File: src/rtl/fir_host_seq_pkg.sv
// Shared types and constants for the FIR host-side sequencer.
package fir_host_pkg;
    localparam int NUM_TAPS_DEF = 10;
    localparam int GUARD_DEF    = 5;
    localparam int BANK_W       = 2;
    localparam int TAP_W        = 4;
    localparam logic [TAP_W-1:0] TAIL_TAP = 4'hB;

    typedef enum logic [2:0] {
        IDLE,
        LD_FLAG,
        LD_WR,
        LD_GUARD,
        RD_FLAG,
        RD_ADDR,
        RD_TAIL
    } state_t;
endpackage

File: src/rtl/fir_host_seq_if.sv
// Control bus between the host sequencer (master) and the system/FIR side (slave).
interface fir_host_seq_if #(parameter int DATA_W = 16);
    logic              iEnSample600k;
    logic              iRunEn;
    logic [1:0]        iRunBank;
    logic [2:0]        iSample;
    logic              iLoadReq;
    logic [1:0]        iLoadBank;
    logic [3:0]        oCoefAddr;
    logic [DATA_W-1:0] iCoefData;
    logic              oCoeffUpdateFlag;
    logic              oMemRdFlag;
    logic [5:0]        oAddrRam;
    logic [DATA_W-1:0] oWtDtRam;
    logic [2:0]        oFirIn;
    logic              oBusy;
    logic              oLoadDone;
    logic              oSampleMiss;

    modport master (
        input  iEnSample600k, iRunEn, iRunBank, iSample, iLoadReq, iLoadBank, iCoefData,
        output oCoefAddr, oCoeffUpdateFlag, oMemRdFlag, oAddrRam, oWtDtRam, oFirIn,
               oBusy, oLoadDone, oSampleMiss
    );

    modport slave (
        output iEnSample600k, iRunEn, iRunBank, iSample, iLoadReq, iLoadBank, iCoefData,
        input  oCoefAddr, oCoeffUpdateFlag, oMemRdFlag, oAddrRam, oWtDtRam, oFirIn,
               oBusy, oLoadDone, oSampleMiss
    );
endinterface

File: src/rtl/fir_host_seq_tap_counter.sv
// Saturating up-counter with synchronous clear; tc_o flags cnt_o == last_i.
module fir_tap_counter
    import fir_host_pkg::*;
(
    input  logic             clk,
    input  logic             rst_n,
    input  logic             clr_i,
    input  logic             en_i,
    input  logic [TAP_W-1:0] last_i,
    output logic [TAP_W-1:0] cnt_o,
    output logic             tc_o
);
    logic [TAP_W-1:0] cnt_q;

    always_ff @(posedge clk or negedge rst_n) begin
        if (!rst_n) begin
            cnt_q <= '0;
        end else if (clr_i) begin
            cnt_q <= '0;
        end else if (en_i && !tc_o) begin
            cnt_q <= cnt_q + 4'd1;
        end
    end

    assign cnt_o = cnt_q;
    assign tc_o  = (cnt_q == last_i);
endmodule

File: src/rtl/fir_host_seq.sv
// Host sequencer: coefficient bank loads and per-sample read passes for the FIR.
// state    | meaning
// IDLE     | arbitrate: enabled strobe first, then pending load
// LD_FLAG  | raise update flag, present coef address 0
// LD_WR    | write one tap per cycle from the coefficient source
// LD_GUARD | tail write, then hold for GUARD cycles, pulse done
// RD_FLAG  | raise read flag with the captured sample
// RD_ADDR  | step tap addresses of the latched bank
// RD_TAIL  | drop read flag, park address at tap 0
module fir_host_seq
    import fir_host_pkg::*;
#(
    parameter int NUM_TAPS = NUM_TAPS_DEF,
    parameter int GUARD    = GUARD_DEF,
    parameter int DATA_W   = 16
) (
    input  logic           iClk12M,
    input  logic           iRsn,
    fir_host_seq_if.master bus
);
    state_t            state_q;
    logic [BANK_W-1:0] bank_q, pend_bank_q;
    logic              pend_q;
    logic [2:0]        sample_q;
    logic [TAP_W-1:0]  coef_addr_q;
    logic              upd_q, rd_q, busy_q, done_q, miss_q;
    logic [5:0]        addr_q;
    logic [DATA_W-1:0] wt_q;
    logic [2:0]        fir_q;

    logic              strobe_en;
    logic              cnt_clr, cnt_en, tap_tc;
    logic [TAP_W-1:0]  cnt_last, tap;

    assign strobe_en = bus.iEnSample600k & bus.iRunEn;

    // One counter serves tap stepping and the guard interval; cleared between uses.
    always_comb begin
        cnt_clr  = 1'b0;
        cnt_en   = 1'b0;
        cnt_last = TAP_W'(NUM_TAPS - 1);
        unique case (state_q)
            LD_WR:    if (tap_tc) cnt_clr = 1'b1; else cnt_en = 1'b1;
            LD_GUARD: begin cnt_en = 1'b1; cnt_last = TAP_W'(GUARD); end
            RD_ADDR:  cnt_en = 1'b1;
            default:  cnt_clr = 1'b1;
        endcase
    end

    fir_tap_counter u_tap_cnt (
        .clk    (iClk12M),
        .rst_n  (iRsn),
        .clr_i  (cnt_clr),
        .en_i   (cnt_en),
        .last_i (cnt_last),
        .cnt_o  (tap),
        .tc_o   (tap_tc)
    );

    always_ff @(posedge iClk12M or negedge iRsn) begin
        if (!iRsn) begin
            state_q     <= IDLE;
            bank_q      <= '0;
            pend_bank_q <= '0;
            pend_q      <= 1'b0;
            sample_q    <= '0;
            coef_addr_q <= '0;
            upd_q       <= 1'b0;
            rd_q        <= 1'b0;
            busy_q      <= 1'b0;
            done_q      <= 1'b0;
            miss_q      <= 1'b0;
            addr_q      <= '0;
            wt_q        <= '0;
            fir_q       <= '0;
        end else begin
            done_q <= 1'b0;
            miss_q <= strobe_en && (state_q != IDLE);

            // A new request always lands in the pending slot, even on the edge a load starts.
            if (bus.iLoadReq) begin
                pend_q      <= 1'b1;
                pend_bank_q <= bus.iLoadBank;
            end else if (state_q == IDLE && !strobe_en && pend_q) begin
                pend_q <= 1'b0;
            end

            unique case (state_q)
                IDLE: begin
                    if (strobe_en) begin
                        state_q  <= RD_FLAG;
                        bank_q   <= bus.iRunBank;
                        sample_q <= bus.iSample;
                        busy_q   <= 1'b1;
                    end else if (pend_q) begin
                        state_q <= LD_FLAG;
                        bank_q  <= pend_bank_q;
                        busy_q  <= 1'b1;
                    end
                end
                LD_FLAG: begin
                    upd_q       <= 1'b1;
                    coef_addr_q <= '0;
                    state_q     <= LD_WR;
                end
                LD_WR: begin
                    addr_q      <= {bank_q, tap};
                    wt_q        <= bus.iCoefData;
                    coef_addr_q <= tap_tc ? tap : tap + 4'd1;
                    if (tap_tc) state_q <= LD_GUARD;
                end
                LD_GUARD: begin
                    if (tap == '0) begin
                        upd_q  <= 1'b0;
                        addr_q <= {bank_q, TAIL_TAP};
                        wt_q   <= '0;
                    end
                    if (tap_tc) begin
                        done_q  <= 1'b1;
                        busy_q  <= 1'b0;
                        state_q <= IDLE;
                    end
                end
                RD_FLAG: begin
                    rd_q    <= 1'b1;
                    fir_q   <= sample_q;
                    state_q <= RD_ADDR;
                end
                RD_ADDR: begin
                    addr_q <= {bank_q, tap};
                    fir_q  <= '0;
                    if (tap_tc) state_q <= RD_TAIL;
                end
                RD_TAIL: begin
                    rd_q    <= 1'b0;
                    addr_q  <= {bank_q, 4'h0};
                    busy_q  <= 1'b0;
                    state_q <= IDLE;
                end
                default: state_q <= IDLE;
            endcase
        end
    end

    assign bus.oCoefAddr        = coef_addr_q;
    assign bus.oCoeffUpdateFlag = upd_q;
    assign bus.oMemRdFlag       = rd_q;
    assign bus.oAddrRam         = addr_q;
    assign bus.oWtDtRam         = wt_q;
    assign bus.oFirIn           = fir_q;
    assign bus.oBusy            = busy_q;
    assign bus.oLoadDone        = done_q;
    assign bus.oSampleMiss      = miss_q;
endmodule
File: src/flat_wrapper.sv
// flat-port wrapper written by rule: the top's interface ports become plain ports
module fir_host_seq_flat import fir_host_pkg::*;
#(
    parameter int NUM_TAPS = NUM_TAPS_DEF,
    parameter int GUARD    = GUARD_DEF,
    parameter int DATA_W   = 16
)
  (iClk12M, iRsn, bus_iEnSample600k, bus_iRunEn, bus_iRunBank, bus_iSample, bus_iLoadReq, bus_iLoadBank, bus_iCoefData, bus_oCoefAddr, bus_oCoeffUpdateFlag, bus_oMemRdFlag, bus_oAddrRam, bus_oWtDtRam, bus_oFirIn, bus_oBusy, bus_oLoadDone, bus_oSampleMiss);
  fir_host_seq_if #(.DATA_W(DATA_W)) bus_i ();
  input  logic iClk12M;
  input  logic iRsn;
  input wire logic [$bits(bus_i.iEnSample600k)-1:0] bus_iEnSample600k;
  input wire logic [$bits(bus_i.iRunEn)-1:0] bus_iRunEn;
  input wire logic [$bits(bus_i.iRunBank)-1:0] bus_iRunBank;
  input wire logic [$bits(bus_i.iSample)-1:0] bus_iSample;
  input wire logic [$bits(bus_i.iLoadReq)-1:0] bus_iLoadReq;
  input wire logic [$bits(bus_i.iLoadBank)-1:0] bus_iLoadBank;
  input wire logic [$bits(bus_i.iCoefData)-1:0] bus_iCoefData;
  output wire logic [$bits(bus_i.oCoefAddr)-1:0] bus_oCoefAddr;
  output wire logic [$bits(bus_i.oCoeffUpdateFlag)-1:0] bus_oCoeffUpdateFlag;
  output wire logic [$bits(bus_i.oMemRdFlag)-1:0] bus_oMemRdFlag;
  output wire logic [$bits(bus_i.oAddrRam)-1:0] bus_oAddrRam;
  output wire logic [$bits(bus_i.oWtDtRam)-1:0] bus_oWtDtRam;
  output wire logic [$bits(bus_i.oFirIn)-1:0] bus_oFirIn;
  output wire logic [$bits(bus_i.oBusy)-1:0] bus_oBusy;
  output wire logic [$bits(bus_i.oLoadDone)-1:0] bus_oLoadDone;
  output wire logic [$bits(bus_i.oSampleMiss)-1:0] bus_oSampleMiss;
  assign bus_i.iEnSample600k = bus_iEnSample600k;
  assign bus_i.iRunEn = bus_iRunEn;
  assign bus_i.iRunBank = bus_iRunBank;
  assign bus_i.iSample = bus_iSample;
  assign bus_i.iLoadReq = bus_iLoadReq;
  assign bus_i.iLoadBank = bus_iLoadBank;
  assign bus_i.iCoefData = bus_iCoefData;
  assign bus_oCoefAddr = bus_i.oCoefAddr;
  assign bus_oCoeffUpdateFlag = bus_i.oCoeffUpdateFlag;
  assign bus_oMemRdFlag = bus_i.oMemRdFlag;
  assign bus_oAddrRam = bus_i.oAddrRam;
  assign bus_oWtDtRam = bus_i.oWtDtRam;
  assign bus_oFirIn = bus_i.oFirIn;
  assign bus_oBusy = bus_i.oBusy;
  assign bus_oLoadDone = bus_i.oLoadDone;
  assign bus_oSampleMiss = bus_i.oSampleMiss;
  fir_host_seq #(.NUM_TAPS(NUM_TAPS), .GUARD(GUARD), .DATA_W(DATA_W)) u_core (.iClk12M(iClk12M), .iRsn(iRsn), .bus(bus_i));
endmodule
File: config.mk
export PLATFORM = asap7
export DESIGN_NAME = fir_host_seq_flat
export DESIGN_NICKNAME = d
export VERILOG_FILES = /design/src/rtl/fir_host_seq_pkg.sv /design/src/rtl/fir_host_seq_if.sv /design/src/rtl/fir_host_seq_tap_counter.sv /design/src/rtl/fir_host_seq.sv /design/src/flat_wrapper.sv
export SDC_FILE = /design/constraint.sdc
export NUM_CORES = 1
export LEC_CHECK = 0
export ABC_AREA = 1
export BUFFER_PORTS_ARGS = -buffer_cell BUFx3_ASAP7_75t_R
export CAP_MARGIN = 20
export CORE_MARGIN = 1.2
export CORE_UTILIZATION = 50
export CORNER = TC
export CTS_CLUSTER_DIAMETER = 20
export DETAILED_ROUTE_END_ITERATION = 12
export PLACE_DENSITY = 0.73
export SYNTH_ARGS = -nofsm -noshare
export SYNTH_HDL_FRONTEND = slang
export SYNTH_SLANG_ARGS = --single-unit
File: constraint.sdc
# times in ps, capacitances in fF
create_clock -name iClk12M -period 540 [get_ports iClk12M]
set_input_delay 162 -clock iClk12M [delete_from_list [all_inputs] [get_ports iClk12M]]
set_output_delay 162 -clock iClk12M [all_outputs]
set_load 1 [all_outputs]
== Word level (Yosys, flattened, before mapping) ==
Index checks and enable logic that the tools add are counted.

* Word-level logic and storage cells: 89
* Bits in registers: 49
* Output and inout bits: 34

* Bitwise operators: 1
* Multiplexer cells: 32
* Reductions and logical operators: 28
* Add/subtract/negate cells: 1
* Eq/ne operators: 12

{| class="wikitable"
|+ Operator list
! cell !! number
|-
| $pmux 16 s2 || 1
|-
| $pmux 3 s6 || 1
|-
| $pmux 6 s3 || 1
|-
| $mux 16 || 1
|-
| $mux 4 || 4
|-
| $reduce_bool 2->1 || 8
|-
| $mux 3 || 5
|-
| $reduce_and 2->1 || 5
|-
| $eq 3x3->1 const B || 3
|-
| $mux 1 || 9
|-
| $reduce_bool 3->1 || 3
|-
| $ne 2x1->1 const B || 4
|-
| $pmux 1 s2 || 4
|-
| $pmux 4 s2 || 1
|-
| $eq 3x2->1 const B || 2
|-
| $mux 6 || 1
|-
| $pmux 3 s2 || 1
|-
| $add 4x1->4 const B || 1
|-
| $eq 4x4->1 || 1
|-
| $logic_and 1x1->1 || 4
|-
| $logic_not 4->1 || 1
|-
| $mux 2 || 2
|-
| $reduce_and 4->1 || 1
|-
| $reduce_or 2->1 || 2
|-
| 7 further kinds || 8
|}

== Longest topological paths before layout ==
Gate-level depths: netlist (run 1).

* Word-level depth: 8
* Gate-level depth with buffers: 9
* Mapped depth without buffers: 8

== Modules after synthesis ==
A second synthesis (run 1) with hierarchy kept.

* Cell total of the unflattened synthesis: 298
* Area, all modules: 41.538 µm²

{| class="wikitable"
|+ Modules (own cells, without submodules)
! module !! area an instance (µm²) !! cells an instance !! sequential area each (µm²) !! instances
|-
| fir_host_seq || 35.531 || 253 || 17.059 || 1
|-
| fir_tap_counter || 6.007 || 45 || 1.516 || 1
|}

== Worst setup path after synthesis (run 1) ==
OpenSTA, ideal clock, no wires.

* Kind: input to register
* Start point: input port bus_iEnSample600k
* End point: register u_core.state_q[0]
* Setup slack: 247.0 ps
* Required time: 516.8 ps
* Buffers on the path: 0
* Stages on the path: 6
* Arrival: 269.8 ps
* Cell sequence: NAND2x1 NAND2x1 NOR2x1 INVx1 NAND3x1 NAND2x1

* Cells in the longest elaborated chain, start to end: 3

{| class="wikitable"
|+ RTL lines
! item !! line !! text
|-
| start: declaration || flat_wrapper.sv:12 || <nowiki>input wire logic [$bits(bus_i.iEnSample600k)-1:0] bus_iEnSample600k;</nowiki>
|-
| $and 1x1->1 (*) || fir_host_seq.sv:35 || <nowiki>assign strobe_en = bus.iEnSample600k & bus.iRunEn;</nowiki>
|-
| $mux 3 or $ne 3x1->1 (tied branches) || - ||
|-
| $pmux 3 s6 or $reduce_and 4->1 (tied branches) || - ||
|-
| end signal: assignment || fir_host_seq.sv:91 || <nowiki>state_q <= RD_FLAG;</nowiki>
|-
| end signal: assignment || fir_host_seq.sv:96 || <nowiki>state_q <= LD_FLAG;</nowiki>
|-
| end signal: assignment || fir_host_seq.sv:104 || <nowiki>state_q <= LD_WR;</nowiki>
|-
| end: declaration || fir_host_seq.sv:21 || <nowiki>state_t state_q;</nowiki>
|}

Mark *: on every way between the ends. The rest lies on a longest branch, timed or not.
A chain may end at the register's enable or synchronous reset.

== Worst setup path in the final report (run 1) ==
* Start point: register u_core.state_q[1]
* End point: register u_core.wt_q[5] (netlist: u_core.bus.oWtDtRam[5])

* Cells in the longest elaborated chain, start to end: 3

{| class="wikitable"
|+ RTL lines
! item !! line !! text
|-
| start signal: assignment || fir_host_seq.sv:62 || <nowiki>state_q <= IDLE;</nowiki>
|-
| start signal: assignment || fir_host_seq.sv:91 ||
|-
| start signal: assignment || fir_host_seq.sv:96 ||
|-
| $eq 3x2->1 || fir_host_seq.sv:88 || <nowiki>unique case (state_q)</nowiki>
|-
| $ne 2x1->1 (no source line) or $reduce_bool 2->1 (tied branches) || - ||
|-
| $reduce_and 2->1 (no source line) || - ||
|-
| end signal: assignment || fir_host_seq.sv:108 || <nowiki>wt_q <= bus.iCoefData;</nowiki>
|-
| end: declaration || fir_host_seq.sv:28 || <nowiki>logic [DATA_W-1:0] wt_q;</nowiki>
|}

Several ways; a longest one is shown, not always the timed one.

==> metrics.yaml, run 1 <==
path_class: "reg -> reg"
asyncSetResetFlopFracSynth: 1.00
cts-buffers-inserted: 5
relSlewSlack: 0.427
critical_path_buf_inv_count: 1
h_tree_levels: 2
areaGrowthSynthToFinish_pct: 25.1
critical_path_arrival_ps: 364
route.layer.m2.wl_um: 224
place_inst: 410
cts_root_buf: "BUFx2_ASAP7_75t_R"
post_cts_resized: 0
die-height_um: 10.9
setup_viol: 0
hold_viol: 0
drtAntennaViolNets: 0
tritoncts: "done"
grt_start_max_net_pins: 50
hpwlAfterDp_um: 491
post-route-util: 0.660
worst-slew-pin-transition_ps: 184
worstReg2RegStart: "u_core.state_q[1]"
final_net_count: 385
timing.critical_path.from_type: "register"
seq_area_sq_um: 18.6
crit_path_end_kind: "register"
die_w_um: 10.9
cts_post_setup_buffers_inserted: 0
timing.hold.worst_path_depth: 1
yosys_warnings: 1
cap_viol_max_count: 0
multiInputGateArea_sq_um: 13.3
placement.io_buffers: 61
finalMaxSlewViolations: 0
wire_per_inst_um: 1.46
die_area_sq_um: 118
synth.ff_latch_count: 49
syn_inst: 247
area_share_of_the_leading_cell_type_in_the_synthesized_netlist: 0.516
drive_gt1_frac: 0.285
synth.top_cells.by_count: "INVx1_ASAP7_75t_R, DFFASRHQNx1_ASAP7_75t_R, NOR2x1_ASAP7_75t_R"
detail_route.first_pass.iterations: 2
fmax_mhz: 3040
static_leakage_nw: 29.4
mappedNetlistArea_sq_um: 36.0
rsz0062_at_grt: "no"
worst_path_dominant_cell_family: "compound AO/OA/AOI/OAI gates"
cellPowerDensity_mw_per_mm2: 11000
clock-skew-final_ps: 6.09
viasPerCell: 5.67
antennaDiodeCount: 0
synth.distinct_cells: 28
grt-ovfl-total: 0
ir_worst_vdd_uv: 2360
finalCritPeriodShare: 0.608
hold_path.startpoint: "u_core.bus.oWtDtRam[4]"
synth.top_cells.by_area: "DFFASRHQNx1_ASAP7_75t_R, INVx1_ASAP7_75t_R, OAI22x1_ASAP7_75t_R"
critical_path_required_ps: 576
slowest_delay_ps: 102
most_frequent_cell_after_synthesis: "INVx1_ASAP7_75t_R"
gpl.final_weighted_congestion: 0.553
grt_pass1_vias: 2352
detail_route.iter0.violations: 51
min_path_type: "reg -> reg"
yosysTopAreaCell: "DFFASRHQNx1_ASAP7_75t_R"
dr_drc_count: 0
r2r_setup_slack_ps: 211
grt_pass1_wl_mm: 1.04
route.final.wire_length_um: 612
detailroute.wirelength.m4_um: 60
cts.sink_count: 49
final.setup.tns_ps: 0
detailed_route_via_count: 2368
timing.rr.end: "u_core.bus.oWtDtRam[5]"
cts_buffer_depth: 2
synth-seq-area-share: 0.516
clk_latency_ps: 58
num-fill-cells: 386
cts_hold_buf: 0
cts.clk_slew.worst_paths_ps: 45
placementRows: 30
whs_endpoint: "u_core.bus.oWtDtRam[4]"
dr_wl_m3_um: 291
path_cells: "INVx5, NAND2x2, NOR2x2, AO21x1, OAI22x1"
grt_use_total: 0.0656
initial_core_util: 0.528
path_max_fanout: 16
final_period_minus_worst_setup_slack_ps: 329
postSynthAreaPerCell_sq_um: 0.146
critical-path-slowest-cell: "DFFASRHQNx1_ASAP7_75t_R"
synth-main-ff-cell: "DFFASRHQNx1_ASAP7_75t_R"
run_status: "finished, final reports clean"
placeableCoreArea_sq_um: 68.2
design.portCount: 62
finalNonFillerCells: 418
r2r.worst_path.cells: 5
-- area by class of cell --
class                   instances  area share
flip-flops and latches         49       0.412
tie cells                      49      0.0476
clock buffers                   6      0.0126
inverters                      70      0.0715
multi-input cells             121       0.295
repair buffers                 61       0.118
clock inverters                 2     0.00324
well taps                      60      0.0388
-- worst register-to-register path, stage by stage (launching register included) --
cell and delay (ps):
DFFASRHQNx1_ASAP7_75t_R 102, INVx5_ASAP7_75t_R 23, NAND2x2_ASAP7_75t_R 28, NOR2x2_ASAP7_75t_R 31, AO21x1_ASAP7_75t_R 90, OAI22x1_ASAP7_75t_R 33
-- power breakdown --
part / switching, W / internal, W
combinational: 0.000137 / 0.000116
sequential: 0.0000368 / 0.000155
clock: 0.0000342 / 0.0000188
-- per-stage QoR --
stage | setup slack (ps) | hold slack [ps] | area, sq um | total power [W]
2_1_floorplan | 247 | 54.0 | 38.1 | 0.000395
3_3_place_gp | 223 | 55.4 | 44.3 | 0.000448
3_5_place_dp | 221 | 56.2 | 44.3 | 0.000450
4_1_cts | 211 | 53.9 | 45.0 | 0.000501
5_1_grt | 201 | 55.9 | 45.0 | 0.000519
6_report | 211 | 53.5 | 45.0 | 0.000497
-- routing by layer --
layer  track usage  vias up  share of wire
M7               0        -              0
M6               0        0              0
M5          0.0316        0          0.059
M4          0.0269       42          0.098
M3           0.129      134           0.48
M2           0.134     1258           0.37
M1               -      934              -
-- cells by family after synthesis --
group                     after synthesis  synth area share
xor gates and xnor gates                3            0.0134
AOI/OAI and AO/OA                      64             0.209
buffers and inverters                  76             0.113
DFF                                    49             0.516
and+or+nand+nor                        54             0.147
other                                   1           0.00122
-- placed cells by master, fill, tap and decap left out --
cell type	count
INVx1_ASAP7_75t_R	64
BUFx3_ASAP7_75t_R	61
DFFASRHQNx1_ASAP7_75t_R	49
TIEHIx1_ASAP7_75t_R	49
NOR2x1_ASAP7_75t_R	18
OAI22x1_ASAP7_75t_R	16
NAND2x1_ASAP7_75t_R	15
AO21x1_ASAP7_75t_R	15
OAI21x1_ASAP7_75t_R	13
OA21x2_ASAP7_75t_R	9
AND2x2_ASAP7_75t_R	6
BUFx2_ASAP7_75t_R	5
AND3x1_ASAP7_75t_R	4
NOR2x2_ASAP7_75t_R	4
INVx3_ASAP7_75t_R	4
AOI21x1_ASAP7_75t_R	4
INVx2_ASAP7_75t_R	3
AO32x1_ASAP7_75t_R	3
XOR2x2_ASAP7_75t_R	3
AO22x2_ASAP7_75t_R	3
NAND3x1_ASAP7_75t_R	3
NAND2x2_ASAP7_75t_R	2
INVx5_ASAP7_75t_R	1
AND4x1_ASAP7_75t_R	1
AOI211x1_ASAP7_75t_R	1
OR3x1_ASAP7_75t_R	1
BUFx10_ASAP7_75t_R	1
-- worst max path at each step --
stage                                 start                     end  depth (start not counted)  slack (ps)
floorplan                 bus_iEnSample600k       u_core.state_q[0]                          6         247
global placement          bus_iEnSample600k       u_core.state_q[1]                          7         223
detailed placement        bus_iEnSample600k       u_core.state_q[0]                          7         221
CTS                 u_core.bus.oWtDtRam[12]        bus_oWtDtRam[12]                          2         211
global route              u_core.state_q[1]  u_core.bus.oWtDtRam[5]                          5         201
finish                    u_core.state_q[1]  u_core.bus.oWtDtRam[5]                          5         211
-- flip-flops by register name, summed over array words and instances, names as in the netlist, 2 cells and up --
| signal | cells |
|---|---|
| u_core.bus.oAddrRam | 6 |
| u_core.bus.oCoefAddr | 4 |
| u_core.sample_q | 3 |
| u_core.bank_q | 2 |
| u_core.bus.oWtDtRam | 16 |
| u_core.pend_bank_q | 2 |
| u_core.state_q | 3 |
| u_core.bus.oFirIn | 3 |
| u_core.u_tap_cnt.cnt_o | 4 |
No activity file was read; power rests on OpenSTA's default activity.
==> run 2, diff against run 1 <==
--- a/config.mk
+++ b/config.mk
@@ -5,7 +5,7 @@
 export SDC_FILE = /design/constraint.sdc
 export NUM_CORES = 1
 export LEC_CHECK = 0
-export ABC_AREA = 1
+export ABC_AREA = 0
 export BUFFER_PORTS_ARGS = -buffer_cell BUFx3_ASAP7_75t_R
 export CAP_MARGIN = 20
 export CORE_MARGIN = 1.2
==> constraint.sdc (replaced) <==
# times in ps, capacitances in fF
create_clock -name iClk12M -period 325 [get_ports iClk12M]
set_input_delay 97.5 -clock iClk12M [delete_from_list [all_inputs] [get_ports iClk12M]]
set_output_delay 97.5 -clock iClk12M [all_outputs]
set_load 1 [all_outputs]
==> metrics.yaml, run 2 <==
relSlewSlack: 0.525  # was 0.427
critical_path_arrival_ps: 321  # was 364 ps
worst_path_dominant_cell_family: "flip-flops"  # was compound AO/OA/AOI/OAI gates
route.final.wire_length_um: 715  # was 612 um
cts_buffer_depth: 2  # unchanged
tritoncts: "done"  # unchanged
h_tree_levels: 2  # unchanged
hpwlAfterDp_um: 536  # was 491 um
die-height_um: 10.9  # about the same
mappedNetlistArea_sq_um: 36.1  # was 36.0 sq um
final_common_cell: "BUFx3_ASAP7_75t_R"  # was INVx1_ASAP7_75t_R
placeableCoreArea_sq_um: 68.2  # unchanged
rsz0062_at_grt: "no"  # unchanged
clk_latency_ps: 58  # about the same
synth.ff_latch_count: 49  # unchanged
synth-seq-area-share: 0.514  # was 0.516
static_leakage_nw: 30.4  # was 29.4 nW
detail_route.iter0.violations: 62  # was 51
fmax_mhz: 3560  # was 3040 MHz
postSynthAreaPerCell_sq_um: 0.149  # was 0.146 sq um
critical-path-slowest-cell: "DFFASRHQNx1_ASAP7_75t_R"  # unchanged
simple_gate_portion_of_the_synthesized_area: 0.157  # was 0.147
drtAntennaViolNets: 0  # unchanged
area_share_of_the_leading_cell_type_in_the_synthesized_netlist: 0.514  # was 0.516
num-fill-cells: 355  # was 386
cellPowerDensity_mw_per_mm2: 19700  # was 11,000 mW/mm^2
grt_pass1_wl_mm: 1.19  # was 1.04 mm
post_cts_resized: 0  # unchanged
viasPerCell: 6.46  # was 5.67
path_max_fanout: 16  # unchanged
run_status: "finished, final reports clean"  # unchanged
min_path_type: "in -> reg"  # was reg -> reg
gpl.final_weighted_congestion: 0.552  # was 0.553
path_class: "reg -> reg"  # unchanged
detailed_route_via_count: 2674  # was 2,368
initial_core_util: 0.529  # was 0.528
critical_path_buf_inv_count: 1  # unchanged
slowest_delay_ps: 96  # was 102 ps
dpl-instance-area_sq_um: 44.8  # was 44.3 sq um
asyncSetResetFlopFracSynth: 1.00  # unchanged
dominant_combinational_cell_family_by_area_after_synthesis: "compound AO/OA/AOI/OAI gates"  # unchanged
cap_viol_max_count: 0  # unchanged
synth.distinct_cells: 36  # was 28
final_net_count: 381  # was 385
final_period_minus_worst_setup_slack_ps: 281  # was 329 ps
timing.critical_path.from_type: "register"  # unchanged
grt-ovfl-total: 0  # unchanged
synth.top_cells.by_area: "DFFASRHQNx1_ASAP7_75t_R, AO32x1_ASAP7_75t_R, INVx1_ASAP7_75t_R"  # was DFFASRHQNx1_ASAP7_75t_R, INVx1_ASAP7_75t_R, OAI22x1_ASAP7_75t_R
cts_hold_buf: 0  # unchanged
critical_path_required_ps: 365  # was 576 ps
syn_inst: 242  # was 247
hold_viol: 0  # unchanged
grt_use_total: 0.0748  # was 0.0656
postLayoutCellArea_sq_um: 45.4  # was 45.0 sq um
synth_compound_area_frac: 0.220  # was 0.209
drive_gt1_frac: 0.305  # was 0.285
mostFrequentLayoutCells: "BUFx3_ASAP7_75t_R, DFFASRHQNx1_ASAP7_75t_R, TIEHIx1_ASAP7_75t_R"  # was INVx1_ASAP7_75t_R, BUFx3_ASAP7_75t_R, DFFASRHQNx1_ASAP7_75t_R, TIEHIx1_ASAP7_75t_R, NOR2x1_ASAP7_75t_R
placementRows: 30  # unchanged
synth-main-ff-cell: "DFFASRHQNx1_ASAP7_75t_R"  # unchanged
wire_per_inst_um: 1.73  # was 1.46 um
cts_root_buf: "BUFx2_ASAP7_75t_R"  # unchanged
yosysTopAreaCell: "DFFASRHQNx1_ASAP7_75t_R"  # unchanged
design.portCount: 62  # unchanged
most_frequent_cell_after_synthesis: "DFFASRHQNx1_ASAP7_75t_R"  # was INVx1_ASAP7_75t_R
detail_route.first_pass.iterations: 4  # was 2
grt_start_max_net_pins: 50  # unchanged
cts.sink_count: 49  # unchanged
final.setup.tns_ps: 0  # unchanged
finalMaxSlewViolations: 0  # unchanged
yosys_warnings: 1  # unchanged
die_area_sq_um: 119  # was 118 sq um
die_w_um: 10.9  # about the same
finalCritPeriodShare: 0.864  # was 0.608
crit_path_end_kind: "register"  # unchanged
cts.clk_slew.worst_paths_ps: 47  # was 45 ps
dr_drc_count: 0  # unchanged
cts_post_setup_buffers_inserted: 0  # unchanged
yosys.area_share.adder: 0  # unchanged
number_of_flip_flops_in_the_largest_register: 16  # unchanged
placement.io_buffers: 61  # unchanged
setup_viol: 0  # unchanged
path_cells: "BUFx3, AND3x1, AOI21x1, AO32x1"  # was INVx5, NAND2x2, NOR2x2, AO21x1, OAI22x1
synth.top_cells.by_count: "DFFASRHQNx1_ASAP7_75t_R, INVx1_ASAP7_75t_R, AO32x1_ASAP7_75t_R"  # was INVx1_ASAP7_75t_R, DFFASRHQNx1_ASAP7_75t_R, NOR2x1_ASAP7_75t_R
antennaDiodeCount: 0  # unchanged
worst-slew-pin-transition_ps: 152  # was 184 ps
clock-skew-final_ps: 5.93  # was 6.09 ps
cts-buffers-inserted: 5  # unchanged
synthXorXnorAreaFrac: 0.00888  # was 0.0134
grt_pass1_vias: 2570  # was 2,352
areaGrowthSynthToFinish_pct: 25.7  # was 25.1%
ir_worst_vdd_uv: 4190  # was 2360 uV
-- run 2: changes by cell type after synthesis, moves of 10 or more --
cell	change
AO32x1_ASAP7_75t_R	+23
INVx1_ASAP7_75t_R	-20
NOR2x1_ASAP7_75t_R	-10
OAI21x1_ASAP7_75t_R	-10
OAI22x1_ASAP7_75t_R	-15
OR3x1_ASAP7_75t_R	+10
-- run 2: path summary, 6_finish.rpt --
kind | cells after the start | to | slack (ps) | startpoint
worst max-delay path | 4 | u_core.bus.oWtDtRam[15] | 44 | u_core.state_q[0]
worst min-delay path | 2 | u_core.pend_bank_q[1] | 48 | bus_iLoadBank[1]
worst max register to register | 4 | u_core.bus.oWtDtRam[15] | 44 | u_core.state_q[0]
worst min register to register | 1 | u_core.bus.oFirIn[0] | 54 | u_core.bus.oFirIn[0]
max in group asynchronous | 1 | u_core.bus.oMemRdFlag | 231 | iRsn
min in group asynchronous | 1 | u_core.bus.oWtDtRam[3] | 51 | iRsn
-- run 2: power by group --
group / total [W] / switching, W / internal, W
combinational: 0.000487 / 0.000238 / 0.000249
sequential: 0.000327 / 0.0000470 / 0.000280
clock: 0.0000812 / 0.0000605 / 0.0000208
-- run 2: layout make-up --
class,instances,area [sq um],area share
clock buffers,5,0.365,0.00803
tie cells,49,2.14,0.0472
multi-input cells,131,14.0,0.307
flip-flops and latches,49,18.6,0.409
repair buffers,71,6.27,0.138
inverters,46,2.10,0.0462
well taps,60,1.75,0.0385
clock inverters,3,0.262,0.00578
-- run 2: per-layer routing --
metal	track usage	wire (um)
M2	0.167	263
M3	0.147	358
M4	0.0253	65
M5	0.0258	28
M6	0	0
M7	0	0
-- run 2: stage by stage --
stage | utilization | hold slack, ps | power (W) | setup slack, ps | std cells
2_1_floorplan | - | 54.8 | 0.000695 | 75.1 | 290
3_3_place_gp | 0.656 | 56.3 | 0.000816 | 52.7 | 406
3_5_place_dp | 0.656 | 57.6 | 0.000821 | 49.9 | 406
4_1_cts | 0.666 | 46.2 | 0.000899 | 45.0 | 414
5_1_grt | 0.666 | 43.3 | 0.000933 | 32.0 | 414
6_report | 0.666 | 47.5 | 0.000895 | 44.3 | 414
-- run 2: cell families after synthesis --
group	after synthesis
AOI/OAI and AO/OA	69
xor gates and xnor gates	2
buffers and inverters	61
DFF	49
other	1
and+or+nand+nor	60
==> run 3, diff against run 2 <==
--- a/config.mk
+++ b/config.mk
@@ -9,11 +9,13 @@
 export BUFFER_PORTS_ARGS = -buffer_cell BUFx3_ASAP7_75t_R
 export CAP_MARGIN = 20
 export CORE_MARGIN = 1.2
-export CORE_UTILIZATION = 50
+export CORE_UTILIZATION = 30
 export CORNER = TC
+export CTS_BUF_LIST = BUFx16f_ASAP7_75t_R
 export CTS_CLUSTER_DIAMETER = 20
 export DETAILED_ROUTE_END_ITERATION = 12
-export PLACE_DENSITY = 0.73
+export GPL_ROUTABILITY_DRIVEN = 0
+export PLACE_DENSITY = 0.49
 export SYNTH_ARGS = -nofsm -noshare
 export SYNTH_HDL_FRONTEND = slang
 export SYNTH_SLANG_ARGS = --single-unit
==> metrics.yaml, run 3 (same netlist as run 2, synthesis figures left out) <==
run_status: "finished, final reports clean"  # unchanged
cap_viol_max_count: 0  # unchanged
grt_pass1_wl_mm: 1.26  # was 1.19 mm
final_net_count: 380  # was 381
cts_buffer_depth: 2  # unchanged
cts_hold_buf: 0  # unchanged
path_max_fanout: 16  # unchanged
grt_pass1_vias: 2550  # was 2,570
cellPowerDensity_mw_per_mm2: 21100  # was 19,700 mW/mm^2
timing.critical_path.from_type: "register"  # unchanged
drive_gt1_frac: 0.303  # was 0.305
wire_per_inst_um: 1.78  # was 1.73 um
hold_viol: 0  # unchanged
detailroute.wirelength.m4_um: 65  # unchanged
cts.sink_count: 49  # unchanged
finalCritPeriodShare: 0.888  # was 0.864
ir_worst_vdd_uv: 6220  # was 4190 uV
postLayoutCellArea_sq_um: 47.1  # was 45.4 sq um
grt-ovfl-total: 0  # unchanged
tritoncts: "done"  # unchanged
path_class: "reg -> reg"  # unchanged
detail_route.iter0.violations: 30  # was 62
cts_root_buf: "BUFx16f_ASAP7_75t_R"  # was BUFx2_ASAP7_75t_R
critical_path_arrival_ps: 310  # was 321 ps
cts_post_setup_buffers_inserted: 0  # unchanged
crit_path_end_kind: "register"  # unchanged
grt_start_max_net_pins: 50  # unchanged
setup_viol: 0  # unchanged
rsz0062_at_grt: "no"  # unchanged
antennaDiodeCount: 0  # unchanged
path_cells: "BUFx3, AND3x1, AOI21x1, AO32x1"  # unchanged
drtAntennaViolNets: 0  # unchanged
design.portCount: 62  # unchanged
cts-buffers-inserted: 5  # unchanged
route.final.wire_length_um: 771  # was 715 um
h_tree_levels: 2  # unchanged
placement.io_buffers: 61  # unchanged
static_leakage_nw: 32.4  # was 30.4 nW
route.layer.m2.wl_um: 323  # was 263 um
mostFrequentLayoutCells: "BUFx3_ASAP7_75t_R, DFFASRHQNx1_ASAP7_75t_R, TIEHIx1_ASAP7_75t_R"  # unchanged
placeableCoreArea_sq_um: 118  # was 68.2 sq um
die-height_um: 13.4  # was 10.9 um
initial_core_util: 0.307  # was 0.529
clock-skew-final_ps: 3.33  # was 5.93 ps
cts.clk_slew.worst_paths_ps: 14  # was 47 ps
final_period_minus_worst_setup_slack_ps: 289  # was 281 ps
post_cts_resized: 0  # unchanged
dr_drc_count: 0  # unchanged
finalMaxSlewViolations: 0  # unchanged
final.setup.tns_ps: 0  # unchanged
grt_use_total: 0.0541  # was 0.0748
slowest_delay_ps: 98  # was 96 ps
hold_slack_final_ps: 56.3  # was 47.5 ps
relSlewSlack: 0.441  # was 0.525
critical-path-slowest-cell: "DFFASRHQNx1_ASAP7_75t_R"  # unchanged
areaGrowthSynthToFinish_pct: 30.3  # was 25.7%
clk_latency_ps: 42  # was 58 ps
dr_wl_m3_um: 360  # was 358 um
dpl-instance-area_sq_um: 45.2  # was 44.8 sq um
placementRows: 40  # was 30
die_area_sq_um: 179  # was 119 sq um
final_common_cell: "BUFx3_ASAP7_75t_R"  # unchanged
detail_route.first_pass.iterations: 3  # was 4
hpwlAfterDp_um: 571  # was 536 um
min_path_type: "reg -> reg"  # was in -> reg
design_power_w: 0.000994  # was 0.000895 W
number_of_flip_flops_in_the_largest_register: 16  # unchanged
viasPerCell: 6.12  # was 6.46
fmax_mhz: 3460  # was 3560 MHz
die_w_um: 13.4  # was 10.9 um
critical_path_required_ps: 347  # was 365 ps
detailed_route_via_count: 2648  # was 2,674
worst-slew-pin-transition_ps: 179  # was 152 ps
==> run 3: layout make-up <==
| cell class | instances | area (sq um) |
|---|---|---|
| clock buffer | 5 | 1.60 |
| clock inverter | 3 | 0.262 |
| fill | 625 | 70.7 |
| inverter | 46 | 2.10 |
| multi-input combinational | 131 | 14.0 |
| sequential | 49 | 18.6 |
| tap | 80 | 2.33 |
| tie | 49 | 2.14 |
| timing repair buffer | 70 | 6.12 |
==> run 3: path summary, 6_finish.rpt <==
| check | start | to | slack (ps) | cells past startpoint |
|---|---|---|---|---|
| worst max-delay path | u_core.state_q[0] | u_core.bus.oWtDtRam[0] | 36 | 4 |
| worst min-delay path | u_core.bus.oFirIn[2] | u_core.bus.oFirIn[2] | 56 | 1 |
| worst max register to register | u_core.state_q[0] | u_core.bus.oWtDtRam[0] | 36 | 4 |
| worst min register to register | u_core.bus.oFirIn[2] | u_core.bus.oFirIn[2] | 56 | 1 |
| max in group asynchronous | iRsn | u_core.bus.oAddrRam[3] | 206 | 1 |
| min in group asynchronous | iRsn | u_core.bus.oWtDtRam[4] | 70 | 1 |
==> run 3: power by group <==
group / internal (W) / switching, W / total (W)
Clock: 0.000111 / 0.0000715 / 0.000183
Combinational: 0.000245 / 0.000231 / 0.000476
Sequential: 0.000283 / 0.0000523 / 0.000336
==> run 3: stage by stage <==
stage                     instances  setup WS [ps]   util
final                           433           36.3  0.400
after global routing            433           29.4  0.400
after CTS                       433           38.6  0.400
after detailed placement        425           37.1  0.384
after global placement          425           41.2  0.384
after floorplan                 290           75.1      -
==> run 3: worst max-delay path: cells and delay by family, from the launching register on <==
family          cells  cell delay, ps
flops               1              98
compound gates      2              94
simple gates        1              27
buf+inv             1              43
==> run 3: per-layer routing <==
layer | share of wire | vias up | track usage
M1 | - | 1006 | -
M2 | 0.42 | 1491 | 0.127
M3 | 0.47 | 124 | 0.101
M4 | 0.084 | 27 | 0.0223
M5 | 0.029 | 0 | 0.0152
M6 | 0 | 0 | 0
M7 | 0 | - | 0
